**config.mk**
```make
export PLATFORM = asap7
export DESIGN_NAME = riscv_32f_fp_issue_ctrl
export DESIGN_NICKNAME = d
export VERILOG_FILES = /design/src/rtl/riscv_32f_fp_issue_ctrl.sv
export SDC_FILE = /design/constraint.sdc
export NUM_CORES = 1
export LEC_CHECK = 0
export BUFFER_PORTS_ARGS = -buffer_cell BUFx2_ASAP7_75t_R
export CORE_UTILIZATION = 52
export CORNER = BC
export CTS_BUF_LIST = BUFx2_ASAP7_75t_R
export CTS_CLUSTER_SIZE = 40
export DETAILED_ROUTE_END_ITERATION = 8
export PLACE_DENSITY_LB_ADDON = 0.2
export SLEW_MARGIN = 20
export SYNTH_ARGS = -nofsm -noshare
export SYNTH_HDL_FRONTEND = slang
export SYNTH_SLANG_ARGS = --single-unit
```
**constraint.sdc**
```tcl
# times in ps, capacitances in fF
create_clock -name clock_i -period 264 [get_ports clock_i]
set_input_delay 13.2 -clock clock_i [delete_from_list [all_inputs] [get_ports clock_i]]
set_output_delay 13.2 -clock clock_i [all_outputs]
set_load 0.5 [all_outputs]
```
**src/rtl/riscv_32f_fp_issue_ctrl.sv**
```systemverilog
// Single-outstanding issue controller between FP decode and the pipelined RV32F ALU.
// Registers one op onto the ALU inputs, waits its latency, captures the result for writeback.
module riscv_32f_fp_issue_ctrl #(
    parameter int unsigned TAG_W = 5,
    parameter int unsigned LAT_W = 4
) (
    input  logic             clock_i,
    input  logic             reset_i,
    input  logic             req_valid_i,
    output logic             req_ready_o,
    input  logic [31:0]      req_in0_i,
    input  logic [31:0]      req_in1_i,
    input  logic [31:0]      req_in2_i,
    input  logic [15:0]      req_encoding_i,
    input  logic [4:0]       req_func5_i,
    input  logic [4:0]       req_fsrc2_i,
    input  logic [2:0]       req_rm_i,
    input  logic [LAT_W-1:0] req_lat_i,
    input  logic [TAG_W-1:0] req_tag_i,
    output logic [31:0]      alu_in0_o,
    output logic [31:0]      alu_in1_o,
    output logic [31:0]      alu_in2_o,
    output logic [15:0]      alu_encoding_o,
    output logic [4:0]       alu_func5_o,
    output logic [4:0]       alu_fsrc2_o,
    output logic [2:0]       alu_rm_o,
    input  logic [31:0]      alu_result_i,
    output logic             resp_valid_o,
    input  logic             resp_ready_i,
    output logic [31:0]      resp_data_o,
    output logic [TAG_W-1:0] resp_tag_o,
    input  logic             flush_i,
    output logic             busy_o,
    output logic [31:0]      op_count_o
);

    typedef enum logic [1:0] {IDLE, EXEC, DONE} state_t;

    localparam logic [LAT_W-1:0] CNT_ONE = LAT_W'(1);

    state_t           state;
    logic [LAT_W-1:0] cnt;
    logic             accept;

    assign req_ready_o  = !flush_i && ((state == IDLE) || ((state == DONE) && resp_ready_i));
    assign accept       = req_valid_i && req_ready_o;
    assign resp_valid_o = (state == DONE);
    assign busy_o       = (state != IDLE);

    always_ff @(posedge clock_i or negedge reset_i) begin
        if (!reset_i) begin
            state          <= IDLE;
            cnt            <= '0;
            alu_in0_o      <= '0;
            alu_in1_o      <= '0;
            alu_in2_o      <= '0;
            alu_encoding_o <= '0;
            alu_func5_o    <= '0;
            alu_fsrc2_o    <= '0;
            alu_rm_o       <= '0;
            resp_data_o    <= '0;
            resp_tag_o     <= '0;
            op_count_o     <= '0;
        end else if (flush_i) begin
            state <= IDLE;
            cnt   <= '0;
        end else begin
            case (state)
                IDLE: ;
                EXEC: begin
                    if (cnt != '0) begin
                        cnt <= cnt - CNT_ONE;
                    end else begin
                        resp_data_o <= alu_result_i;
                        state       <= DONE;
                    end
                end
                DONE: begin
                    if (resp_ready_i) begin
                        op_count_o <= op_count_o + 32'd1;
                        state      <= IDLE;
                    end
                end
                default: state <= IDLE;
            endcase

            // Accept is only possible from IDLE or a completing DONE; it overrides the case above.
            if (accept) begin
                alu_in0_o      <= req_in0_i;
                alu_in1_o      <= req_in1_i;
                alu_in2_o      <= req_in2_i;
                alu_encoding_o <= req_encoding_i;
                alu_func5_o    <= req_func5_i;
                alu_fsrc2_o    <= req_fsrc2_i;
                alu_rm_o       <= req_rm_i;
                resp_tag_o     <= req_tag_i;
                cnt            <= req_lat_i;
                state          <= EXEC;
            end
        end
    end

endmodule

```
# After elaboration in Yosys (flattened, before gate mapping)
# Index checks and enable logic that the tools add are counted.
[word_totals]
register_bits = 200
inputBits = 171
output_inout_bits = 197
wordCells = 45
[classes]
addsub = 2
n_eq_ne = 5
mux = 9
bitwise_logic = 2
reduce_logical = 15
[op_table]
columns = ["operator", "count"]
rows = [
  ["adder 32 x 1 -> 32 bit (second input constant)", 1],
  ["two-way mux 4 bit", 4],
  ["AND reduction 3 bit", 3],
  ["two-way mux 2 bit", 4],
  ["one-hot mux 2 bit (3 select lines)", 1],
  ["nonzero test 3 bit", 2],
  ["inequality test 4 x 1 -> 1 bit (second input constant)", 1],
  ["inequality test 4 bit (second input constant)", 1],
  ["AND reduction 2 bit", 2],
  ["nonzero test 4 bit", 1],
  ["subtractor 4 x 1 -> 4 bit (second input constant)", 1],
  ["logical AND 1 bit", 3],
  ["inequality test 3 bit (second input constant)", 1],
  ["== test 2 x 1 -> 1 bit (second input constant)", 1],
  ["== test 2 bit (second input constant)", 1],
  ["logical NOT 2 bit", 1],
  ["NOT 1 bit", 2],
  ["nonzero test 2 bit", 1],
  ["logical NOT 1 bit", 1],
  ["logical OR 1 bit", 1],
]

# Logic depth before layout (Yosys ltp)
# Gate-level depths: netlist of the first run.
[depth]
ltp_word = 7
mapped_depth = 7
depth_no_buf = 5

# Worst setup path after synthesis of the first run
# Ideal clock, no wire load.
[synth_path]
path_type = "flip-flop to flip-flop"
start = "reg op_count_o[9]"
end = "reg op_count_o[31]"
setup_time_ps = 15.2
arrival_time_ps = 202.3
t_required_ps = 248.8
setup_slack_ps = 46.5
stages_incl_launch_ff = 6
path_buffers = 0
period_less_slack_ps = 217.5
cell_sequence = "DFFASRHQNx1 > OR3x2 > OR4x2 > OR4x2 > OR5x1 > XNOR2x1"
[synth_between]
elab_chain_cells = 1
[synth_lines]
columns = ["element", "line", "source"]
rows = [
  ["start, declared", "34", "output logic [31:0] op_count_o"],
  ["start signal, assigned", "80", "op_count_o <= op_count_o + 32'd1;"],
  ["adder 32 x 1 -> 32 bit", "80", ""],
]
# No other way between the ends.
# A chain may end at the register's enable or synchronous reset.

# Final worst setup path of the first run
[layout_path]
start = "reg state[0]"
end = "reg alu_in2_o[9]"
[layout_between]
elab_chain_cells = 6
elab_cells_between_ends = 7
cone_classes = "eq/ne (1); reduce/logical (6)"
[layout_lines]
columns = ["element", "line", "source"]
rows = [
  ["start, declared", "41", "state_t state;"],
  ["start signal, assigned", "52", "state <= IDLE;"],
  ["start signal, assigned", "65", "state <= IDLE;"],
  ["start signal, assigned", "75", "state <= DONE;"],
  ["== test 2 bit", "45", "assign req_ready_o = !flush_i && ((state == IDLE) || ((state == DONE) && resp_ready_i));"],
  ["logical AND 1 bit", "45", ""],
  ["logical OR 1 bit (*)", "45", ""],
  ["logical AND 1 bit (*)", "45", ""],
  ["logical AND 1 bit (*)", "46", "assign accept = req_valid_i && req_ready_o;"],
  ["AND reduction 2 bit (no line) (*)", "n/a", ""],
  ["end signal, assigned", "91", "alu_in2_o <= req_in2_i;"],
  ["end, declared", "22", "output logic [31:0] alu_in2_o,"],
]
# Every way passes the cells marked *; elsewhere a longest branch is shown, timed or not.

==> out/metrics.yaml, run 1 <==
power_leakage_nw: 107
dpl.hpwl_um: 2270
top_level_ports: 368
drv_cap: 0
relSlewSlack_pct: 26.7
yosysSeqAreaShare_pct: 58.6
gp_congestion: 0.584
nNetsFinal: 2244
timing.final.crit_period_ps: 246
drive_gt1_share_pct: 58.6
clkTransAtPathRegs_ps: 43
synth_area_per_cell_um2: 0.147
grt_overflow: 0
cts_tree: "built"
placedCellCount: 1535
die_w_um: 17.8
synth_area_um2: 129
cts_root_buffer: "BUFx2"
synth_cells: 879
timing.final.crit_share_pct: 93.1
core_um2: 246
grt_max_degree: 68
crit_fanout: 67
final_cell_mix: "1019 x BUFx2, 200 x INVx1, 200 x DFFASRHQNx1, 200 x TIEHIx1, 164 x AO21x1"
vias: 14100
grt_pass1_vias: 10900
diodes: 0
min_path_type: "in2reg"
finalClockSkew_ps: 6.93
wl_per_cell_um: 2.21
start_kind: "flop"
final_common_cell: "BUFx2"
yosysWarnings: 1
grt_pass1_wl_um: 5530
p_per_area_nw_per_um2: 16900
rows: 58
totalWireLength_um: 4870
grt_usage_pct: 13.5
ctsResizeCount: 0
ys_ff_latch: 200
critPathKind: "reg2reg"
layout.cells.non_filler: 2200
tightest_slew_ps: 234
insertion_delay_ps: 68
fin_total_pwr_mw: 3.68
io_buffer_count: 367
antenna_left: 0
ctsHtreeMaxLevel: 4
outcome: "complete, no violations"
required_ps: 335
finalHoldViolCount: 0
clkSinkCount: 200
cts_inserted_buffers: 17
max_freq_mhz: 4070
setup_viol: 0
clk_path_buf_depth: 2
drcViolationCount: 0
ir_worst_vdd_uv: 11600
slew_viol_final: 0
fin_setup_tns_ps: 0
areaGrowthSynthToFinish_pct: 67.6
rsz0062_at_grt: "no"
end_kind: "flop"
fp.dieH_um: 17.8
dieArea_um2: 316
arrival_ps: 317
synthDistinctLibCells: 29
drtPass1Iterations: 5
via_per_inst: 6.40
initial_utilization_pct: 52.6
drt_iter0_markers: 367
post-cts-setup-buffers: 0
-- per-layer routing --
layer	part of all wire (%)	routed length [um]	vias up	global-route usage (%)
M7	0.33	16	-	0.142
M6	0.10	5	10	0
M5	6.3	307	12	5.73
M4	16	768	311	5.48
M3	52	2530	1720	27.3
M2	26	1250	7174	28.0
M1	-	-	4857	-
-- sequential cells by signal, summed over array words and instances, names as in the netlist, 5 cells and up --
register        count
alu_in1_o          32
alu_in2_o          32
op_count_o         32
alu_func5_o         5
alu_in0_o          32
resp_data_o        32
alu_fsrc2_o         5
alu_encoding_o     16
resp_tag_o          5
-- power breakdown --
part	leakage, nW	internal, mW	switching, mW
registers	22.8	1.36	0.178
clock network	1.88	0.144	0.450
logic	81.9	0.884	0.664
-- path summary, 6_finish.rpt --
check | endpoint | start | depth (start not counted) | slack, ps
worst min register to register | op_count_o[31] | op_count_o[31] | 2 | 43
worst max register to register | alu_in2_o[9] | state[0] | 8 | 18
max in group asynchronous | alu_in0_o[11] | reset_i | 6 | 153
worst max-delay path | alu_in2_o[9] | state[0] | 8 | 18
worst min-delay path | resp_data_o[1] | alu_result_i[1] | 6 | 0.6
min in group asynchronous | alu_in2_o[13] | reset_i | 6 | 9
-- critical path: stages, from the launching register on --
cell and delay, ps:
DFFASRHQNx1 57, BUFx3 24, NAND2x1 18, NOR3x2 21, BUFx6f 26, AND2x2 32, BUFx2 14, AO21x1 16
BUFx2 14
-- layout make-up --
class	instances	area (um^2)
repair buffers	1016	74.8
tie cells	200	8.75
flip-flops and latches	200	75.8
clock buffers	18	1.31
clock inverters	12	2.20
multi-input cells	437	41.9
fillers	749	29.1
inverters	201	8.84
well taps	116	3.38
-- through the flow --
step	utilization (%)	hold WS, ps	area [um^2]	setup WS [ps]
2_1_floorplan	-	-3.70	138	46.5
3_3_place_gp	67.9	26.6	167	39.7
3_5_place_dp	67.9	27.1	167	37.1
4_1_cts	78.7	-34.0	194	27.1
5_1_grt	88.2	-4.37	217	15.3
6_report	88.2	0.569	217	18.2
-- Yosys cell counts (all sizes together) --
library cell / n / area share (%)
INV: 201 / 6.8
DFFASRHQN: 200 / 59
AO21: 164 / 11
AND2: 134 / 9.1
BUF: 40 / 2.3
NOR2: 36 / 2.4
XNOR2: 28 / 3.6
OR4: 23 / 1.9
OR3: 16 / 1.2
OR5: 7 / 0.63
AND3: 5 / 0.34
AND4: 4 / 0.32
OAI21: 4 / 0.36
OA21: 3 / 0.24
OR2: 3 / 0.20
AO32: 2 / 0.18
NAND2: 2 / 0.14
NOR3: 2 / 0.25
OA211: 2 / 0.18
AO221: 1 / 0.11
AOI21: 1 / 0.090
TIEHI: 1 / 0.034
-- cell families after synthesis --
| group | count (synthesis) | share of synthesized area [%] |
|---|---|---|
| buffers and inverters | 241 | 9.14 |
| AND/OR/NAND/NOR | 232 | 16.4 |
| flip-flops | 200 | 58.6 |
| AO/OA/AOI/OAI | 177 | 12.2 |
| XOR/XNOR | 28 | 3.59 |
| other | 1 | 0.0338 |
-- timing repair --
action / in CTS / in global routing
hold endpoints to repair: 232 / 155
endpoints found under the setup margin: 0 / 0
hold buffers: 316 / 319
(Power assumes the default switching activity.)
==> inputs of run 2 (changes only) <==
==> constraint.sdc (replaced) <==
# times in ps, capacitances in fF
create_clock -name clock_i -period 264 [get_ports clock_i]
set_input_delay 26.4 -clock clock_i [delete_from_list [all_inputs] [get_ports clock_i]]
set_output_delay 26.4 -clock clock_i [all_outputs]
set_load 0.5 [all_outputs]
==> run 2 against run 1 <==
Die area is the same. Combinational power shrank 10%. Cell area shrank 7.0%. Count of clock-buffer cells in the layout shrank 1. Sequential share of layout area grew 2.6 points. Via count shrank 13%. Critical path type unchanged. Critical endpoint is now op_count_o[31].
==> out/metrics.yaml, run 2 (same netlist as run 1, synthesis figures left out) <==
core_um2: 246  # unchanged
post-cts-setup-buffers: 0  # unchanged
drv_cap: 0  # unchanged
min_path_type: "in2reg"
required_ps: 313  # -23 ps
setup_viol: 0  # unchanged
finalHoldViolCount: 0  # unchanged
outcome: "complete, no violations"
rsz0062_at_grt: "no"
drive_gt1_share_pct: 54.0  # -4.6 points
slew_viol_final: 0  # unchanged
wl_per_cell_um: 1.98  # -11%
multi_input_area_um2: 41.9  # unchanged
setup_ws_ps: 22.0  # +3.81 ps
fin_total_pwr_mw: 3.49  # -5.1%
arrival_ps: 291  # -26 ps
areaGrowthSynthToFinish_pct: 55.9
place_ws_ps: 36.4  # -0.690 ps
drcViolationCount: 0  # unchanged
cts_root_buffer: "BUFx2"
top_level_ports: 368  # unchanged
grt_pass1_wl_um: 5560  # +0.49%
start_kind: "flop"
globalRoutem4Util_pct: 5.24  # -0.25 points
wl_m4_um: 557  # -27%
via_per_inst: 6.14  # -4.1%
ctsHtreeMaxLevel: 4  # unchanged
relSlewSlack_pct: 37.8  # +11 points
grtUsagem2_pct: 28.5  # +0.45 points
crit_fanout: 5  # -93%
final_cell_mix: "812 x BUFx2, 200 x INVx1, 200 x DFFASRHQNx1, 200 x TIEHIx1, 164 x AO21x1"
rows: 58  # unchanged
grt_usage_pct: 13.5  # +0.053 points
totalWireLength_um: 3940  # -19%
clk_path_buf_depth: 2  # unchanged
io_buffer_count: 367  # unchanged
hold_buffers: 314  # -0.63%
grt_pass1_vias: 11100  # +1.5%
initial_utilization_pct: 52.6  # unchanged
wl_m3_um: 2030  # -20%
finalClockSkew_ps: 9.13  # +2.21 ps
fp.dieH_um: 17.8  # unchanged
r2r_start: "op_count_o[11]"
cts_tree: "built"
hp-start: "req_in2_i[18]"
dpl.hpwl_um: 2250  # -0.85%
timing.final.crit_share_pct: 91.7  # -1.4 points
die_w_um: 17.8  # unchanged
r2r_slack_ps: 22  # +4 ps
nNetsFinal: 2036  # -9.3%
hold_end: "alu_in2_o[18]"
clkTransAtPathRegs_ps: 44  # about the same
utilization_pct: 82.0  # -6.1 points
timing.final.crit_period_ps: 242  # -3.81 ps
grt_overflow: 0  # unchanged
tightest_slew_ps: 199  # -35.4 ps
worst_r2r_path_depth: 5  # -3
power_leakage_nw: 95.7  # -10%
cts_inserted_buffers: 17  # unchanged
grtUsagem3_pct: 27.9  # +0.59 points
ctsResizeCount: 0  # unchanged
max_freq_mhz: 4130  # +1.6%
grt_busiest_layer: "M2"
p_per_area_nw_per_um2: 17300  # +1.9%
reg2reg_to: "op_count_o[31]"
ir_worst_vdd_uv: 10500  # -9.8%
gp_congestion: 0.567  # -3.1%
fill_cells: 920  # +23%
m2_length_um: 1130  # -9.6%
final_common_cell: "BUFx2"
crit_path_start: "op_count_o[11]"
ff_latch_area_um2: 75.8  # unchanged
grt_max_degree: 68  # unchanged
critPathKind: "reg2reg"
drt_iter0_markers: 299  # -19%
whs_path_depth: 5  # -1
diodes: 0  # unchanged
clkSinkCount: 200  # unchanged
fin_setup_tns_ps: 0  # unchanged
drtPass1Iterations: 4  # -1
dieArea_um2: 316  # unchanged
antenna_left: 0  # unchanged
insertion_delay_ps: 68  # about the same
vias: 12200  # -13%
end_kind: "flop"
-- run 2: cell count changes in the layout (fill, tap and decap cells not counted) --
cell	before	now
INVx4	2	3
INVx5	7	6
BUFx3	6	3
INVx2	0	2
BUFx2	1019	812
BUFx6f	8	9
-- run 2: layout make-up --
class | instances | share of cell area, %
inverters | 201 | 4.38
multi-input cells | 437 | 20.8
tie cells | 200 | 4.33
clock buffers | 17 | 0.614
flip-flops and latches | 200 | 37.6
clock inverters | 14 | 1.14
repair buffers | 808 | 29.5
well taps | 116 | 1.68
-- run 2: how the worst max path moves through the flow --
stage | to | slack (ps) | cells after the start
after CTS | op_count_o[31] | 27 | 5
after detailed placement | op_count_o[31] | 36 | 5
final | op_count_o[31] | 22 | 5
after global routing | op_count_o[31] | 18 | 5
after floorplan | op_count_o[31] | 47 | 5
after global placement | op_count_o[31] | 39 | 5
-- run 2: routing by layer --
layer / share of wire, % / up-vias
M4: 14 / 243
M7: 0.15 / -
M3: 51 / 1200
M6: 0 / 2
M1: - / 4446
M5: 5.6 / 2
M2: 29 / 6339
-- run 2: worst max-delay path, stage by stage (launching register included) --
cell and delay (ps):
DFFASRHQNx1 59, OR4x1 37, OR4x2 37, OR4x2 40, OR5x1 38, XNOR2x1 10
-- run 2: where the power goes --
part | total (mW) | internal [mW] | switching, mW
clock network | 0.577 | 0.140 | 0.437
registers | 1.52 | 1.36 | 0.164
logic | 1.39 | 0.800 | 0.590
-- run 2: through the flow --
stage               std cells  hold WS, ps  cell area [um^2]
CTS                      1878        -20.2               194
detailed placement       1533         39.8               167
global placement         1533         39.8               167
global route             1993       0.0333               202
floorplan                1078         9.50               138
finish                   1993         5.39               202
==> inputs of run 3 (changes only) <==
- PLACE_DENSITY: default -> 0.8
- PLACE_DENSITY_LB_ADDON: 0.2 -> default
==> run 3 against run 2 <==
Routed wire length fell by 0.28%. Non-clock buffer count shrank 34. Register-to-register slack is essentially flat. Critical path depth did not move. Global-route usage is 0.56 points higher. Critical path type unchanged. Critical endpoint is now resp_data_o[23]. Highest routed layer is now M5.
==> out/metrics.yaml, run 3 (same netlist as run 1, synthesis figures left out) <==
nNetsFinal: 2002  # -1.7%
tightest_slew_ps: 197  # -2.13 ps
crit_fanout: 62  # +57
fin_total_pwr_mw: 3.48  # -0.30%
ctsResizeCount: 0  # unchanged
clkSinkCount: 200  # unchanged
final_cell_mix: "775 x BUFx2, 200 x INVx1, 200 x DFFASRHQNx1, 200 x TIEHIx1, 164 x AO21x1"
diodes: 0  # unchanged
clk_path_buf_depth: 2  # unchanged
critPathKind: "reg2reg"
cts_inserted_buffers: 17  # unchanged
multi_input_area_um2: 41.9  # unchanged
vias: 12200  # -0.23%
fp.dieH_um: 17.8  # unchanged
r2r_start: "cnt[0]"
relSlewSlack_pct: 38.5  # +0.67 points
drcViolationCount: 0  # unchanged
timing.final.crit_share_pct: 91.4  # -0.27 points
hold_end: "alu_in2_o[2]"
drive_gt1_share_pct: 53.1  # -0.87 points
dpl.hpwl_um: 2310  # +2.7%
via_per_inst: 6.23  # +1.6%
final_common_cell: "BUFx2"
top_level_ports: 368  # unchanged
cp_slowest_cell: "DFFASRHQNx1"
ctsHtreeMaxLevel: 4  # unchanged
placedCellCount: 1536  # +0.20%
gp_congestion: 0.564  # -0.39%
finalHoldViolCount: 0  # unchanged
p_per_area_nw_per_um2: 17400  # +1.0%
fill_cells: 943  # +2.5%
drt_iter0_markers: 307  # +2.7%
power_leakage_nw: 94.1  # -1.7%
ff_latch_area_um2: 75.8  # unchanged
end_kind: "flop"
rsz0062_at_grt: "no"
cpPeakStageDelay_ps: 65  # +6 ps
cts_tree: "built"
initial_utilization_pct: 52.6  # unchanged
ir_worst_vdd_uv: 11000  # +4.8%
arrival_ps: 291  # about the same
min_path_type: "in2reg"
critPathTopFamily: "simple AND/OR/NAND/NOR gates"
post-cts-setup-buffers: 0  # unchanged
critPathBufInv: 2  # +2
io_buffer_count: 367  # unchanged
grt_overflow: 0  # unchanged
hp-start: "req_in2_i[2]"
layout.cells.non_filler: 1958  # -1.8%
max_freq_mhz: 4140  # +0.29%
grt_max_degree: 63  # -7.4%
utilization_pct: 81.0  # -1.1 points
rows: 58  # unchanged
required_ps: 314  # about the same
drv_cap: 0  # unchanged
wl_m4_um: 589  # +5.7%
dieArea_um2: 316  # unchanged
clkTransAtPathRegs_ps: 41  # -4 ps
grt_pass1_wl_um: 5740  # +3.3%
reg2reg_to: "resp_data_o[23]"
areaGrowthSynthToFinish_pct: 53.9
start_kind: "flop"
die_w_um: 17.8  # unchanged
core_um2: 246  # unchanged
grt_usage_pct: 14.1  # +0.56 points
crit_chain: "AND4x1, AND4x2, BUFx6f, AO21x1, BUFx2"
outcome: "complete, no violations"
hold_buffers: 314  # unchanged
fin_setup_tns_ps: 0  # unchanged
slew_viol_final: 0  # unchanged
grt_pass1_vias: 11000  # -0.47%
finalClockSkew_ps: 7.67  # -1.47 ps
wl_per_cell_um: 2.01  # +1.5%
worst-path-stages: 5  # unchanged
wl_m3_um: 2010  # -0.69%
cts_root_buffer: "BUFx2"
whs_path_depth: 5  # unchanged
drtPass1Iterations: 4  # unchanged
antenna_left: 0  # unchanged
insertion_delay_ps: 66  # -2 ps
setup_viol: 0  # unchanged
m2_length_um: 1110  # -1.7%
totalWireLength_um: 3930  # -0.28%
worst_r2r_path_depth: 5  # unchanged
timing.final.crit_period_ps: 241  # -0.711 ps
r2r_slack_ps: 23  # about the same
top_layer: "M5"
==> run 3: how the worst max path moves through the flow <==
stage	startpoint	end	slack (ps)
global route	cnt[0]	resp_data_o[17]	20
global placement	op_count_o[9]	op_count_o[31]	40
finish	cnt[0]	resp_data_o[23]	23
CTS	op_count_o[9]	op_count_o[31]	29
detailed placement	op_count_o[9]	op_count_o[31]	38
floorplan	op_count_o[9]	op_count_o[31]	47
==> run 3: cell type report <==
| class | instances | area share (%) |
|---|---|---|
| clock inverter | 13 | 1.13 |
| multi-input combinational | 437 | 21.0 |
| sequential | 200 | 38.1 |
| tap | 116 | 1.70 |
| timing repair buffer | 774 | 28.6 |
| tie | 200 | 4.39 |
| clock buffer | 17 | 0.622 |
| inverter | 201 | 4.44 |
==> run 3: per-stage QoR <==
step                      area, um^2  setup slack [ps]  hold WS, ps
after floorplan                  138              46.5         9.50
after global placement           167              40.2         39.5
after detailed placement         167              38.4         39.8
after CTS                        194              29.1        -19.5
after global routing             199              20.5       0.0555
final                            199              22.7         4.58
==> run 3: power breakdown <==
part	switching, mW	total [mW]	internal (mW)
combinational	0.586	1.38	0.792
clock	0.439	0.578	0.138
sequential	0.165	1.52	1.36
total	1.19	3.48	2.29
==> run 3: routing by layer <==
layer | vias up | global-route usage (%)
M1 | 4375 | -
M2 | 6306 | 29.0
M3 | 1287 | 29.4
M4 | 236 | 6.13
M5 | 0 | 4.76
M6 | 0 | 0
M7 | - | 0
==> run 3: worst min-delay path, cell delays in order <==
cell and delay, ps:
BUFx2 10, BUFx2 12, BUFx2 12, AND2x2 13
AO21x1 12
